$ cat config.mk
export PLATFORM = asap7
export DESIGN_NAME = weight_bias_fetch
export DESIGN_NICKNAME = d
export VERILOG_FILES = /design/src/rtl/wb_fetch_pkg.sv /design/src/rtl/wb_fetch_chan.sv /design/src/rtl/weight_bias_fetch.sv
export SDC_FILE = /design/constraint.sdc
export NUM_CORES = 1
export LEC_CHECK = 0
export BUFFER_PORTS_ARGS = -buffer_cell BUFx3_ASAP7_75t_R
export CELL_PAD_IN_SITES_DETAIL_PLACEMENT = 1
export CELL_PAD_IN_SITES_GLOBAL_PLACEMENT = 2
export CORE_MARGIN = 1.5
export CORE_UTILIZATION = 36
export CORNER = BC
export DETAILED_ROUTE_END_ITERATION = 7
export GPL_TIMING_DRIVEN = 0
export PLACE_DENSITY = 0.84
export SYNTH_ARGS = -nofsm -noshare
export SYNTH_HDL_FRONTEND = slang
export SYNTH_SLANG_ARGS = --single-unit
$ cat constraint.sdc
# times in ps, capacitances in fF
create_clock -name clk -period 215 [get_ports clk]
set_input_delay 32.25 -clock clk [delete_from_list [all_inputs] [get_ports clk]]
set_output_delay 32.25 -clock clk [all_outputs]
set_load 0.5 [all_outputs]
$ cat src/rtl/wb_fetch_pkg.sv
// Shared types and default parameters for the weight/bias fetch stage.
// The optional last-address cache is controlled by the WB_FETCH_CACHE_EN macro.
package wb_fetch_pkg;

    localparam int          WB_ADDR_W    = 16;
    localparam int          WB_DATA_W    = 16;
    localparam logic [15:0] WB_BIAS_BASE = 16'h8000;
    localparam int          WB_NUM_CH    = 2;

    typedef enum logic {
        WB_WEIGHT = 1'b0,
        WB_BIAS   = 1'b1
    } wb_chan_e;

    typedef struct packed {
        logic                 v;
        logic [WB_ADDR_W-1:0] addr;
    } wb_req_t;

endpackage

$ cat src/rtl/wb_fetch_chan.sv
// One request channel: a one-deep pending slot (latest strobe wins) and,
// when WB_FETCH_CACHE_EN is defined, a single-entry last-address cache.
module wb_fetch_chan
    import wb_fetch_pkg::*;
#(
    parameter int ADDR_W = WB_ADDR_W,
    parameter int DATA_W = WB_DATA_W
) (
    input  logic              clk,
    input  logic              rst,
    input  logic              strobe,
    input  logic [ADDR_W-1:0] addr,
    input  logic              issue,
    input  logic              in_flight,
    input  logic              cache_clr,
    input  logic              cap_en,
    input  logic [ADDR_W-1:0] cap_addr,
    input  logic [DATA_W-1:0] cap_data,
    output wb_req_t           pend,
    output logic              hit,
    output logic [DATA_W-1:0] hit_data
);

    logic load;

`ifdef WB_FETCH_CACHE_EN
    logic              c_v;
    logic [ADDR_W-1:0] c_addr;
    logic [DATA_W-1:0] c_data;

    // A hit is only honoured when the channel is idle so returns stay in order.
    assign hit      = strobe & c_v & (addr == c_addr) & ~pend.v & ~in_flight & ~cache_clr;
    assign hit_data = c_data;

    always_ff @(posedge clk or posedge rst) begin
        if (rst) begin
            c_v    <= 1'b0;
            c_addr <= '0;
            c_data <= '0;
        end else if (cache_clr) begin
            c_v <= 1'b0;
        end else if (cap_en) begin
            c_v    <= 1'b1;
            c_addr <= cap_addr;
            c_data <= cap_data;
        end
    end
`else
    logic unused_cache;
    assign unused_cache = ^{in_flight, cache_clr, cap_en, cap_addr, cap_data};
    assign hit          = 1'b0;
    assign hit_data     = '0;
`endif

    assign load = strobe & ~hit;

    // A new strobe overrides a same-cycle issue: the issue already took the old address.
    always_ff @(posedge clk or posedge rst) begin
        if (rst) begin
            pend <= '0;
        end else if (load) begin
            pend.v    <= 1'b1;
            pend.addr <= addr;
        end else if (issue) begin
            pend.v <= 1'b0;
        end
    end

endmodule

$ cat src/rtl/weight_bias_fetch.sv
// Serialises weight and bias read requests onto one single-port SRAM and
// returns registered data per channel. Optional cache: WB_FETCH_CACHE_EN.
module weight_bias_fetch
    import wb_fetch_pkg::*;
#(
    parameter int              ADDR_W    = WB_ADDR_W,
    parameter int              DATA_W    = WB_DATA_W,
    parameter logic [ADDR_W-1:0] BIAS_BASE = WB_BIAS_BASE
) (
    input  logic              clk,
    input  logic              rst,
    input  logic              read_weight_signal_data,
    input  logic [ADDR_W-1:0] read_weight_addr_data,
    input  logic              read_bias_signal_data,
    input  logic [ADDR_W-1:0] read_bias_addr_data,
    input  logic              cache_clr,
    output logic              mem_cs,
    output logic [ADDR_W-1:0] mem_addr,
    input  logic [DATA_W-1:0] mem_rdata,
    output logic [DATA_W-1:0] weight_data,
    output logic              weight_valid,
    output logic [DATA_W-1:0] bias_data,
    output logic              bias_valid,
    output logic              busy
);

    logic [WB_NUM_CH-1:0]             strobe, grant, hit, cap_en;
    logic [WB_NUM_CH-1:0][ADDR_W-1:0] req_addr;
    logic [WB_NUM_CH-1:0][DATA_W-1:0] hit_data;
    wb_req_t                          pend [WB_NUM_CH];

    logic              tag_v;
    wb_chan_e          tag_ch;
    logic [ADDR_W-1:0] tag_addr;
    logic [ADDR_W-1:0] mem_addr_q;
    logic [ADDR_W-1:0] issue_addr;
    logic [ADDR_W-1:0] issue_req_addr;

    assign strobe   = {read_bias_signal_data, read_weight_signal_data};
    assign req_addr = {read_bias_addr_data, read_weight_addr_data};

    assign cap_en[0] = tag_v & (tag_ch == WB_WEIGHT);
    assign cap_en[1] = tag_v & (tag_ch == WB_BIAS);

    for (genvar i = 0; i < WB_NUM_CH; i++) begin : g_ch
        wb_fetch_chan #(
            .ADDR_W (ADDR_W),
            .DATA_W (DATA_W)
        ) u_chan (
            .clk       (clk),
            .rst       (rst),
            .strobe    (strobe[i]),
            .addr      (req_addr[i]),
            .issue     (grant[i]),
            .in_flight (cap_en[i]),
            .cache_clr (cache_clr),
            .cap_en    (cap_en[i]),
            .cap_addr  (tag_addr),
            .cap_data  (mem_rdata),
            .pend      (pend[i]),
            .hit       (hit[i]),
            .hit_data  (hit_data[i])
        );
    end

    // Weight always wins the port; bias goes only when no weight is waiting.
    assign grant[0] = pend[0].v;
    assign grant[1] = ~pend[0].v & pend[1].v;
    assign mem_cs   = |grant;

    assign issue_req_addr = grant[0] ? pend[0].addr : pend[1].addr;
    assign issue_addr     = grant[0] ? pend[0].addr : pend[1].addr + BIAS_BASE;
    assign mem_addr       = mem_cs ? issue_addr : mem_addr_q;

    assign busy = pend[0].v | pend[1].v | tag_v;

    always_ff @(posedge clk or posedge rst) begin
        if (rst) begin
            mem_addr_q <= '0;
            tag_v      <= 1'b0;
            tag_ch     <= WB_WEIGHT;
            tag_addr   <= '0;
        end else begin
            mem_addr_q <= mem_addr;
            tag_v      <= mem_cs;
            if (mem_cs) begin
                tag_ch   <= grant[1] ? WB_BIAS : WB_WEIGHT;
                tag_addr <= issue_req_addr;
            end
        end
    end

    // A hit and a capture never coincide on one channel: hits require it idle.
    always_ff @(posedge clk or posedge rst) begin
        if (rst) begin
            weight_data  <= '0;
            weight_valid <= 1'b0;
            bias_data    <= '0;
            bias_valid   <= 1'b0;
        end else begin
            weight_valid <= cap_en[0] | hit[0];
            bias_valid   <= cap_en[1] | hit[1];
            if (cap_en[0])
                weight_data <= mem_rdata;
            else if (hit[0])
                weight_data <= hit_data[0];
            if (cap_en[1])
                bias_data <= mem_rdata;
            else if (hit[1])
                bias_data <= hit_data[1];
        end
    end

endmodule

### After elaboration in Yosys (flattened, before gate mapping)

Index checks and enable logic that the tools add are counted.

| cells by class | value |
|---|---|
| add/sub/neg operators | 1 |
| muxes and demuxes | 8 |
| bitwise logic cells | 7 |
| reductions and logical operators | 2 |

Operators with widths:

| kind | number |
|---|---|
| $mux W16 | 4 |
| $add A16 B16 Y16 const B | 1 |
| $mux W1 | 4 |
| $and A1 B1 Y1 | 3 |
| $not A1 Y1 | 2 |
| $or A1 B1 Y1 | 2 |
| $reduce_bool A2 Y1 | 1 |
| $reduce_or A2 Y1 | 1 |

| word-level totals | value |
|---|---|
| flip-flop bits (word level) | 86 |

### Logic depth before layout (Yosys ltp)

Gate-level depths: netlist of the first run.

| logic depth | value |
|---|---|
| depth after elaboration | 4 |
| gate-level depth with buffers | 5 |
| gate-level depth less buffers | 3 |

### Cells and area by module

Synthesis of the first run repeated with hierarchy kept, for this count alone.

| unflattened totals | value |
|---|---|
| cell total of the unflattened synthesis | 551 |
| area total of the unflattened synthesis | 77.041 µm² |

By module, submodules not included:

| module | instances | cells an instance | area each (µm²) |
|---|---|---|---|
| weight_bias_fetch | 1 | 369 | 52.459 |
| wb_fetch_chan | 2 | 91 | 12.291 |

### Worst setup path before layout of the first run

Ideal clock, no wire load.

| timing | value |
|---|---|
| kind | register -> output |
| start | register g_ch[1].u_chan.pend[16] (netlist name) |
| end | output mem_addr[10] |
| arrival time | 121.9 ps |
| required time | 182.8 ps |
| path slack | 60.8 ps |
| cell stages (with the launch flop) | 6 |
| buffers on the path | 2 |
| path through | DFFASRHQNx1 BUFx6f BUFx12f NAND2x1 OA211x2 AO21x2 |

| between the ends | value |
|---|---|
| longest elaborated chain between the ends | 3 |

RTL lines:

| element | RTL line | text |
|---|---|---|
| $and A1 B1 Y1 | weight_bias_fetch.sv:68 | `assign grant[1] = ~pend[0].v & pend[1].v;` |
| $reduce_or A2 Y1 | weight_bias_fetch.sv:69 | `assign mem_cs = \|grant;` |
| $mux W16 | weight_bias_fetch.sv:73 | `assign mem_addr = mem_cs ? issue_addr : mem_addr_q;` |
| to (decl) | weight_bias_fetch.sv:18 | `output logic [ADDR_W-1:0] mem_addr,` |

No other way between the ends.

### Final worst setup path of the first run

| timing | value |
|---|---|
| start | register g_ch[1].u_chan.pend[16] (netlist name) |
| end | output mem_addr[10] |

| between the ends | value |
|---|---|
| longest elaborated chain between the ends | 3 |

RTL lines:

| element | RTL line |
|---|---|
| $and A1 B1 Y1 | weight_bias_fetch.sv:68 |
| $reduce_or A2 Y1 | weight_bias_fetch.sv:69 |
| $mux W16 | weight_bias_fetch.sv:73 |

No other way between the ends.

==> reports/qor.yml, run 1 <==
outcome:
  status: "finished with violations"
  violations: "setup timing"
setup_path:
  r2r-start: "tag_v"
  worstPathArrival_ps: 189
  crit_path_end_kind: "primary output"
  critPathLaunch: "g_ch[1].u_chan.pend[16]"
  critical_path_class: "reg2out"
  worstPathMaxFanout: 7
  crit_required_ps: 183
  cp-start-kind: "flop"
floorplan:
  start_util: 0.373
  fp.dieH_um: 15.5
  fp-row-count: 45
  dieArea_um2: 241
  die_w_um: 15.5
  coreArea_um2: 152
  io_pins: 105
clock_tree:
  cts_tree: "done"
  clock_latency_ps: 48
  numCtsBuffers: 9
  clk_path_buf_depth: 2
  clock_sinks: 86
  cts_root_buffer: "BUFx4"
  clk_pin_slew_ps: 19
  htree_levels: 3
timing:
  finalHoldViolCount: 0
  period_needed_ps: 221
  rsz0062_at_grt: "true"
  max_slew_margin: 0.762
  setup_viol: 16
  drv_slew: 0
  fin_crit_sh: 1.03
  fmax_mhz: 4520
  worst_slack_ps: -6.10
  skew_ps: 2.86
  tightest_slew_ps: 76.2
  finalSetupTns_ps: -81.8
grt:
  grt_pass1_vias: 4019
  grt_pass1_wl_um: 2100
  grt_use_total: 0.0679
  grt_max_degree: 39
  grt_overflow: 0
pwr:
  p_int_w: 0.000951
  p_seq_frac: 0.464
  netSwitchingPower_w: 0.000394
  pwr-share-comb: 0.281
  peakVddDrop_mv: 3.95
  switching_share: 0.293
  p_per_area_nw_per_um2: 17500
  clkPwrFrac: 0.256
  p_leak_nw: 37.8
yosys:
  ys.warnings.count: 1
  synth_top_area_cell: "DFFASRHQNx1"
  synth_comb_area_leader: "compound AO/OA/AOI/OAI gates"
  netlist-cell-type-count: 22
  ys.flop_type: "DFFASRHQNx1"
  synth-compound-area-share: 0.180
  yosysTopAreaCellShare: 0.577
  syn-mean-instance-area_um2: 0.149
  synth-xor-area-share: 0
  synth_area_leaders: "DFFASRHQNx1 (58%), OA21x2 (12%), NAND2x1 (7.6%)"
  yosys.area_share.simple: 0.133
  synthCells: 379
  yosysMostFrequentCell: "DFFASRHQNx1"
  synthAdderAreaFrac: 0
  yosysSeqAreaShare: 0.577
  ys_ff_latch: 86
  syn-cell-area_um2: 56.5
  async_flop_share: 1.00
  ys_top_cells_by_count: "DFFASRHQNx1 (86), INVx1 (85), OA21x2 (65), NAND2x1 (49), OR3x1 (32)"
finish:
  nFillCells: 1051
  fin_nets: 667
  drive_gt1_frac: 0.445
  antennaDiodeCount: 0
  multiInputGateArea_um2: 17.8
  final-seq-area_um2: 32.6
  final_util: 0.507
  syn_to_final_growth_pct: 36.0
route:
  dr.first_iter.drc_count: 65
  ant_nets: 0
  drtPass1Iterations: 4
  wirelength_um: 1300
  vias: 4084
  via_per_inst: 5.77
  drc: 0
  wl_per_cell_um: 1.83
flow_run:
  cap_violations: 0
hold_path:
  worstHoldStart: "read_weight_addr_data[0]"
  hold_path_class: "in2reg"
place:
  hpwl_um: 996
  numPortBuffers: 103
  gp_congestion: 0.530
[final timing paths]
check                                          end  slack, ps  cells past startpoint
max reg2reg                          bias_data[15]         68                      5
max                                   mem_addr[10]         -6                      6
min reg2reg                 g_ch[1].u_chan.pend[5]         47                      2
min                         g_ch[0].u_chan.pend[0]          2                      4
min in group asynchronous          weight_data[10]          8                      3
max in group asynchronous  g_ch[1].u_chan.pend[15]        141                      4
[cell families (layout without fill, tap and decap cells)]
family	count (synthesis)	count (layout)
AOI/OAI and AO/OA	98	98
DFF	86	86
buffers and inverters	109	263
other	1	86
and+or+nand+nor	85	85
[metrics by stage]
| stage | total power [W] | instance area [um2] | hold WS [ps] | instances | worst slack [ps] |
|---|---|---|---|---|---|
| CTS | 0.00135 | 76.3 | 0.0509 | 702 | -7.99 |
| global placement | 0.000997 | 71.9 | 37.5 | 657 | -30.2 |
| floorplan | 0.000864 | 60.2 | 22.3 | 464 | 26.5 |
| finish | 0.00135 | 76.8 | 2.35 | 708 | -6.10 |
| global route | 0.00139 | 76.8 | 0.0865 | 708 | -13.6 |
| detailed placement | 0.00100 | 72.5 | 37.8 | 659 | 37.5 |
[metal layers]
metal / up-vias / wire [um] / global-route usage
M1: 1559 / - / -
M2: 2265 / 520 / 0.149
M3: 205 / 609 / 0.132
M4: 55 / 110 / 0.0276
M5: 0 / 55 / 0.0251
M6: 0 / 0 / 0
M7: - / 0 / 0
[layout make-up]
cell class | instances | area share
timing repair buffer | 140 | 0.161
clock inverter | 3 | 0.00323
tap | 90 | 0.0342
sequential | 86 | 0.424
inverter | 87 | 0.0507
multi-input combinational | 183 | 0.232
clock buffer | 12 | 0.0161
buffer | 21 | 0.0298
tie | 86 | 0.0490
[flip-flops by register name (all words and copies together) (netlist names)]
register	flops
bias_data	16
bias_valid	1
g_ch.u_chan.pend	34
mem_addr_q	16
tag_ch	1
tag_v	1
weight_data	16
weight_valid	1
[cells in the final DEF (no fill, tap or decap), types with 9 or more instances in the layout]
cell type      n
INVx1         83
DFFASRHQNx1   86
OA211x2       15
OA21x2        65
OR3x1         32
BUFx3        108
BUFx4          9
TIEHIx1       86
BUFx2         42
AO21x2        10
NAND2x1       47
[what timing repair did]
| action | in CTS | in global routing |
|---|---|---|
| hold buffers | 24 | 7 |
| endpoints found under the setup margin | 16 | 17 |
| endpoints found under the hold margin | 40 | 7 |
| pin swaps | 0 | 2 |
| gates resized for setup | 4 | 2 |
| cloned | 1 | 0 |
| setup buffers | 3 | 0 |
[worst max-delay path: stages, from the launching register on]
cell and delay (ps):
DFFASRHQNx1 44, BUFx6f 18, BUFx6f 15, NAND2x1 6
OA211x2 25, AO21x2 20, BUFx3 13
[power groups by stage]
stage               Clock [W]  Combinational [W]  Sequential, W
floorplan                   0           0.000225       0.000638
global placement            0           0.000354       0.000643
detailed placement          0           0.000362       0.000639
finish               0.000344           0.000377       0.000624
CTS                  0.000353           0.000378       0.000624
global route         0.000369           0.000399       0.000627
(Power assumes the default switching activity.)
==> run 2, diff against run 1 <==
--- a/config.mk
+++ b/config.mk
@@ -7,2 +7,3 @@
 export LEC_CHECK = 0
+export ABC_AREA = 1
 export BUFFER_PORTS_ARGS = -buffer_cell BUFx3_ASAP7_75t_R
@@ -15,3 +16,3 @@
 export GPL_TIMING_DRIVEN = 0
-export PLACE_DENSITY = 0.84
+export PLACE_DENSITY = 0.83
 export SYNTH_ARGS = -nofsm -noshare
==> constraint.sdc (replaced) <==
# times in ps, capacitances in fF
create_clock -name clk -period 215 [get_ports clk]
set_input_delay 21.5 -clock clk [delete_from_list [all_inputs] [get_ports clk]]
set_output_delay 21.5 -clock clk [all_outputs]
set_load 0.5 [all_outputs]
==> run 2 against run 1 <==
  * The flow now finishes without violations
  * Clock power is 3% higher
  * Critical path type unchanged
  * Synthesized cell count rose by 4.0%
  * Wire length increased by 8.9%
  * Die area up 2.5%
  * Register-to-register slack lost 4 ps
  * Sequential share of layout area is 3.5 points lower
  * Clock skew about the same
  * Worst hold slack better by 3.7 ps
==> reports/qor.yml, run 2 <==
outcome:
  status: "complete, no violations"
grt:
  grt.busiest_layer: "M3"
  grt_use_total: 0.0725  # +0.00458
  grt_pass1_vias: 4446  # +11%
  grt_pass1_wl_um: 2270  # +8.0%
  grt_overflow: 0  # unchanged
  use_m4: 0.0308  # +0.00320
  grt_max_degree: 40  # +2.6%
  grtUsagem2: 0.148  # -0.00119
  m3_usage: 0.152  # +0.0203
hold_path:
  hold_path_class: "in2async"
setup_path:
  crit_path_end_kind: "primary output"
  critical_path_class: "reg2out"
  worstPathMaxFanout: 18  # +11
  cp-start-kind: "flop"
  worstPathArrival_ps: 188  # about the same
  crit_required_ps: 194  # +11 ps
finish:
  final_util: 0.531  # +0.0241
  antennaDiodeCount: 0  # unchanged
  final-seq-area_um2: 32.6  # unchanged
  layout.cells.non_filler: 794  # +12%
  nFillCells: 1158  # +10%
  syn_to_final_growth_pct: 43.7
  largest_reg_flops: 34  # unchanged
  top_register: "g_ch.u_chan.pend"
  final_cell_mix: "BUFx2 (114), BUFx3 (111), DFFASRHQNx1 (86), TIEHIx1 (86), NAND2x1 (74)"
  drive_gt1_frac: 0.383  # -0.0618
  multiInputGateArea_um2: 20.8  # +17%
  mostFrequentLayoutCell: "BUFx2"
  fin_nets: 753  # +13%
yosys:
  netlist-cell-type-count: 16  # -27%
  syn-cell-area_um2: 58.3  # +3.1%
  synth-compound-area-share: 0.147  # -0.0327
  synth-xor-area-share: 0  # unchanged
  ys_top_cells_by_count: "DFFASRHQNx1 (86), NAND2x1 (81), INVx1 (72), OAI21x1 (47)"
  synth_comb_area_leader: "simple AND/OR/NAND/NOR gates"
  synth_top_area_cell: "DFFASRHQNx1"
  synthAdderAreaFrac: 0  # unchanged
  ys.flop_type: "DFFASRHQNx1"
  ys_ff_latch: 86  # unchanged
  synth_area_leaders: "DFFASRHQNx1 (56%), NAND2x1 (12%), OAI21x1 (9.4%)"
  synthCells: 394  # +4.0%
  yosysTopAreaCellShare: 0.560  # -0.0175
  syn-mean-instance-area_um2: 0.148  # -0.80%
  yosysSeqAreaShare: 0.560  # -0.0175
  ys.warnings.count: 1  # unchanged
  yosysMostFrequentCell: "DFFASRHQNx1"
  async_flop_share: 1.00  # unchanged
  yosys.area_share.simple: 0.203  # +0.0695
timing:
  fin_crit_sh: 0.974  # -0.0540
  drv_slew: 0  # unchanged
  max_slew_margin: 0.826  # +0.0636
  finalHoldViolCount: 0  # unchanged
  rsz0062_at_grt: "true"
  period_needed_ps: 209  # -11.6 ps
  tightest_slew_ps: 55.8  # -20.3 ps
  holdWs_ps: 6.04  # +3.69 ps
  setup_viol: 0  # -16
  finalSetupTns_ps: 0  # +81.8 ps
  skew_ps: 2.86  # +0.00133 ps
  fmax_mhz: 4770  # +5.5%
floorplan:
  die_w_um: 15.7  # +1.2%
  start_util: 0.370  # -0.00312
  dieArea_um2: 247  # +2.5%
  io_pins: 105  # unchanged
  coreArea_um2: 158  # +4.0%
  fp.dieH_um: 15.7  # +1.2%
  fp-row-count: 46  # +2.2%
route:
  wirelength_um: 1410  # +8.9%
  vias: 4387  # +7.4%
  drtPass1Iterations: 2  # -2
  wl_per_cell_um: 1.78  # -2.9%
  drc: 0  # unchanged
  dr.first_iter.drc_count: 75  # +15%
  via_per_inst: 5.53  # -4.2%
  ant_nets: 0  # unchanged
place:
  dp.cells: 675  # +2.4%
  numPortBuffers: 102  # -0.97%
  gp_congestion: 0.522  # -1.5%
  hpwl_um: 956  # -4.0%
pwr:
  power.total_w: 0.00140  # +4.1%
  peakVddDrop_mv: 3.79  # -4.1%
  p_per_area_nw_per_um2: 16700  # -4.4%
  p_leak_nw: 39.6  # +5.0%
flow_run:
  cap_violations: 0  # unchanged
clock_tree:
  cts_root_buffer: "BUFx4"
  clk_path_buf_depth: 2  # unchanged
  numCtsBuffers: 9  # unchanged
  cts_tree: "done"
  clk_pin_slew_ps: 19  # about the same
  clock_latency_ps: 48  # about the same
  clock_sinks: 86  # unchanged
  htree_levels: 3  # unchanged
run 2: layout make-up:
cell class | count | share of cell area
Sequential cell | 86 | 0.389
Timing Repair Buffer | 212 | 0.209
Clock buffer | 12 | 0.0167
Tie cell | 86 | 0.0449
Tap cell | 92 | 0.0321
Clock inverter | 1 | 0.000871
Inverter | 73 | 0.0388
Multi-Input combinational cell | 215 | 0.248
Buffer | 17 | 0.0197
run 2: power breakdown:
part           leakage, nW  total, W  switching [W]  internal, W
Combinational         28.5  0.000435       0.000220     0.000215
Sequential            10.0  0.000612      0.0000337     0.000578
Clock                 1.16  0.000353       0.000193     0.000161
run 2: kinds of logic (layout without fill, tap and decap cells):
logic type             after synthesis  after routing
AO/OA/AOI/OAI                       82             82
buffers and inverters               92            315
other                                1             86
AND/OR/NAND/NOR                    133            133
flip-flops                          86             86
run 2: through the flow:
step / instance area (um2) / worst slack [ps]
floorplan: 62.0 / 37.2
global placement: 73.6 / -21.5
detailed placement: 74.2 / 46.5
CTS: 83.6 / 2.66
global route: 83.7 / -1.85
finish: 83.7 / 5.51
run 2: final timing paths:
kind	from	end	slack (ps)	cells past startpoint
worst max-delay path	g_ch[0].u_chan.pend[16]	mem_addr[5]	6	6
worst min-delay path	rst	mem_addr_q[9]	6	4
worst max register to register	tag_v	bias_data[3]	64	5
worst min register to register	mem_addr_q[15]	mem_addr_q[15]	48	3
max in group asynchronous	rst	mem_addr_q[15]	153	5
min in group clk	read_weight_addr_data[6]	g_ch[0].u_chan.pend[6]	6	4
run 2: critical path: stages, from the launching register on:
cell         delay [ps]
DFFASRHQNx1          44
BUFx6f               18
AND2x4               15
BUFx12f              18
NAND2x1              14
OAI21x1              12
BUFx3                15
run 2: layer usage:
| layer | wire (um) | share of wire |
|---|---|---|
| M2 | 506 | 0.36 |
| M3 | 702 | 0.50 |
| M4 | 153 | 0.11 |
| M5 | 48 | 0.034 |
| M6 | 0 | 0 |
| M7 | 0 | 0 |
run 2: what timing repair did:
item / in CTS / in global routing
endpoints found under the setup margin: 9 / 13
endpoints found under the hold margin: 77 / 0
hold buffers: 104 / 0
pin swaps: 2 / 0
setup buffers: 3 / 1
gates cloned: 0 / 0
gates resized for setup: 7 / 0
==> run 3, diff against run 2 <==
CORE_MARGIN = default   (was 1.5)
RECOVER_POWER = 25   (was default)
==> run 3 against run 2 <==
  * Maximum frequency grew 0.66%
  * Utilization grew 0.14 points
  * Largest power group unchanged
  * Wire length shrank 3.6%
  * Worst hold slack lost 1.2 ps
  * Clock-buffer cell count is the same
  * Clock skew grew 0.33 ps
  * Register-to-register slack lost 2 ps
  * Die area shrank 12%
  * Via count shrank 1.6%
  * Setup slack gained 1.4 ps
  * Cell count grew 0.25%
  * Cell area grew 0.26%
==> reports/qor.yml, run 3 (synthesis gave the netlist of run 2 again) <==
finish:
  layout.cells.non_filler: 796  # +0.25%
  top_register: "g_ch.u_chan.pend"
  nFillCells: 1147  # -0.95%
  mostFrequentLayoutCell: "BUFx2"
  fin_nets: 752  # -0.13%
  final_util: 0.532  # +0.00139
  drive_gt1_frac: 0.384  # about the same
  antennaDiodeCount: 0  # unchanged
  largest_reg_flops: 34  # unchanged
  final_cell_mix: "BUFx2 (115), BUFx3 (108), DFFASRHQNx1 (86), TIEHIx1 (86), NAND2x1 (74)"
  syn_to_final_growth_pct: 44.0
setup_path:
  cp-start-kind: "flop"
  path_cells: "BUFx6f -> AND2x4 -> BUFx12f -> NAND2x1 -> OAI21x1 -> BUFx3"
  crit_path_end_kind: "primary output"
  max_stage_delay_ps: 45  # about the same
  critPathBufInv: 3  # unchanged
  crit_family: "buffers and inverters"
  worstPathArrival_ps: 187  # about the same
  critPathSlowestCell: "DFFASRHQNx1"
  worstPathMaxFanout: 9  # -9
  crit_required_ps: 194  # about the same
  critical_path_class: "reg2out"
clock_tree:
  cts_root_buffer: "BUFx4"
  clock_latency_ps: 49  # about the same
  htree_levels: 3  # unchanged
  clk_path_buf_depth: 2  # unchanged
  clk_pin_slew_ps: 22  # +3 ps
  numCtsBuffers: 9  # unchanged
  cts_tree: "done"
  clock_sinks: 86  # unchanged
place:
  dp.cells: 675  # unchanged
  hpwl_um: 917  # -4.0%
  gp_congestion: 0.530  # +1.5%
  numPortBuffers: 102  # unchanged
timing:
  drv_slew: 0  # unchanged
  period_needed_ps: 208  # -1.38 ps
  setup_viol: 0  # unchanged
  fin_crit_sh: 0.968  # -0.00640
  fmax_mhz: 4800  # +0.66%
  max_slew_margin: 0.385  # -0.441
  skew_ps: 3.19  # +0.328 ps
  tightest_slew_ps: 197  # +141 ps
  rsz0062_at_grt: "true"
  finalHoldViolCount: 0  # unchanged
pwr:
  p_seq_frac: 0.420  # -0.017
  power.total_w: 0.00146  # +4.0%
  p_per_area_nw_per_um2: 17400  # +3.7%
  netSwitchingPower_w: 0.000471  # +5.4%
  peakVddDrop_mv: 4.30  # +14%
  clkPwrFrac: 0.283  # +0.031
  switching_share: 0.323  # +0.00427
  pwr-share-comb: 0.297  # -0.014
  p_leak_nw: 39.8  # +0.49%
  p_int_w: 0.000986  # +3.3%
outcome:
  status: "complete, no violations"
grt:
  grt_pass1_vias: 4421  # -0.56%
  grt_max_degree: 33  # -18%
  grt_use_total: 0.0809  # +0.00840
  grt_pass1_wl_um: 2180  # -3.6%
  grt_overflow: 0  # unchanged
route:
  dr.first_iter.drc_count: 60  # -20%
  wl_per_cell_um: 1.71  # -3.9%
  wirelength_um: 1360  # -3.6%
  via_per_inst: 5.43  # -1.8%
  vias: 4319  # -1.6%
  drc: 0  # unchanged
  ant_nets: 0  # unchanged
  drtPass1Iterations: 2  # unchanged
flow_run:
  cap_violations: 0  # unchanged
floorplan:
  coreArea_um2: 158  # unchanged
  fp.dieH_um: 14.7  # -6.4%
  dieArea_um2: 217  # -12%
  die_w_um: 14.7  # -6.4%
  fp-row-count: 46  # unchanged
  io_pins: 105  # unchanged
  start_util: 0.370  # unchanged
hold_path:
  hold_path_class: "in2reg"
run 3: worst register-to-register path, stage by stage, from the launching register on:
cell and delay, ps:
DFFASRHQNx1 46, INVx1 13, NAND2x1 26, BUFx3 31, NAND2x1 16, OAI21x1 7
run 3: per-stage QoR:
| stage | hold slack, ps | setup WS (ps) | setup TNS [ps] | cell area [um2] |
|---|---|---|---|---|
| CTS | 2.19 | 3.08 | 0 | 84.0 |
| detailed placement | 26.5 | 45.0 | 0 | 74.2 |
| finish | 4.80 | 6.88 | 0 | 83.9 |
| floorplan | 11.5 | 37.2 | 0 | 62.0 |
| global placement | 26.6 | -18.8 | -1326 | 73.6 |
| global route | 1.82 | -1.03 | -2.95 | 83.9 |
run 3: timing repair:
| item | CTS | global route |
|---|---|---|
| gates resized for setup | 7 | 3 |
| endpoints found under the setup margin | 9 | 14 |
| endpoints found under the hold margin | 95 | 0 |
| cloned | 0 | 1 |
| setup buffers | 3 | 0 |
| pin swaps | 0 | 5 |
| hold buffers | 103 | 0 |
run 3: power groups by stage:
stage | combinational, W | clock, W | sequential [W]
finish | 0.000432 | 0.000413 | 0.000612
global route | 0.000457 | 0.000438 | 0.000615
CTS | 0.000435 | 0.000418 | 0.000612
detailed placement | 0.000388 | 0 | 0.000626
global placement | 0.000379 | 0 | 0.000629
floorplan | 0.000242 | 0 | 0.000626
run 3: worst paths after layout:
path / startpoint / end / slack (ps) / cells past startpoint
worst max-delay path: g_ch[0].u_chan.pend[16] / mem_addr[5] / 7 / 6
worst min-delay path: read_bias_addr_data[7] / g_ch[1].u_chan.pend[7] / 5 / 4
worst max register to register: tag_v / bias_data[7] / 62 / 5
worst min register to register: mem_addr_q[10] / mem_addr_q[10] / 46 / 3
max in group asynchronous: rst / mem_addr_q[0] / 44 / 5
min in group asynchronous: rst / weight_data[5] / 26 / 3
run 3: area by class of cell:
cell class / instances / area, um2 / share of cell area
Sequential cell: 86 / 32.6 / 0.388
Multi-Input combinational cell: 215 / 20.8 / 0.248
Timing Repair Buffer: 211 / 17.3 / 0.206
Tie cell: 86 / 3.76 / 0.0448
Inverter: 73 / 3.24 / 0.0386
Tap cell: 92 / 2.68 / 0.0320
Buffer: 17 / 1.65 / 0.0196
Clock buffer: 12 / 1.56 / 0.0186
Clock inverter: 4 / 0.321 / 0.00382
run 3: routing by layer:
layer / wire, um / global-route usage / vias to the layer above
M4: 125 / 0.0308 / 48
M2: 490 / 0.164 / 2364
M7: 0 / 0 / -
M1: - / - / 1698
M6: 0 / 0 / 0
M3: 701 / 0.174 / 209
M5: 41 / 0.0255 / 0
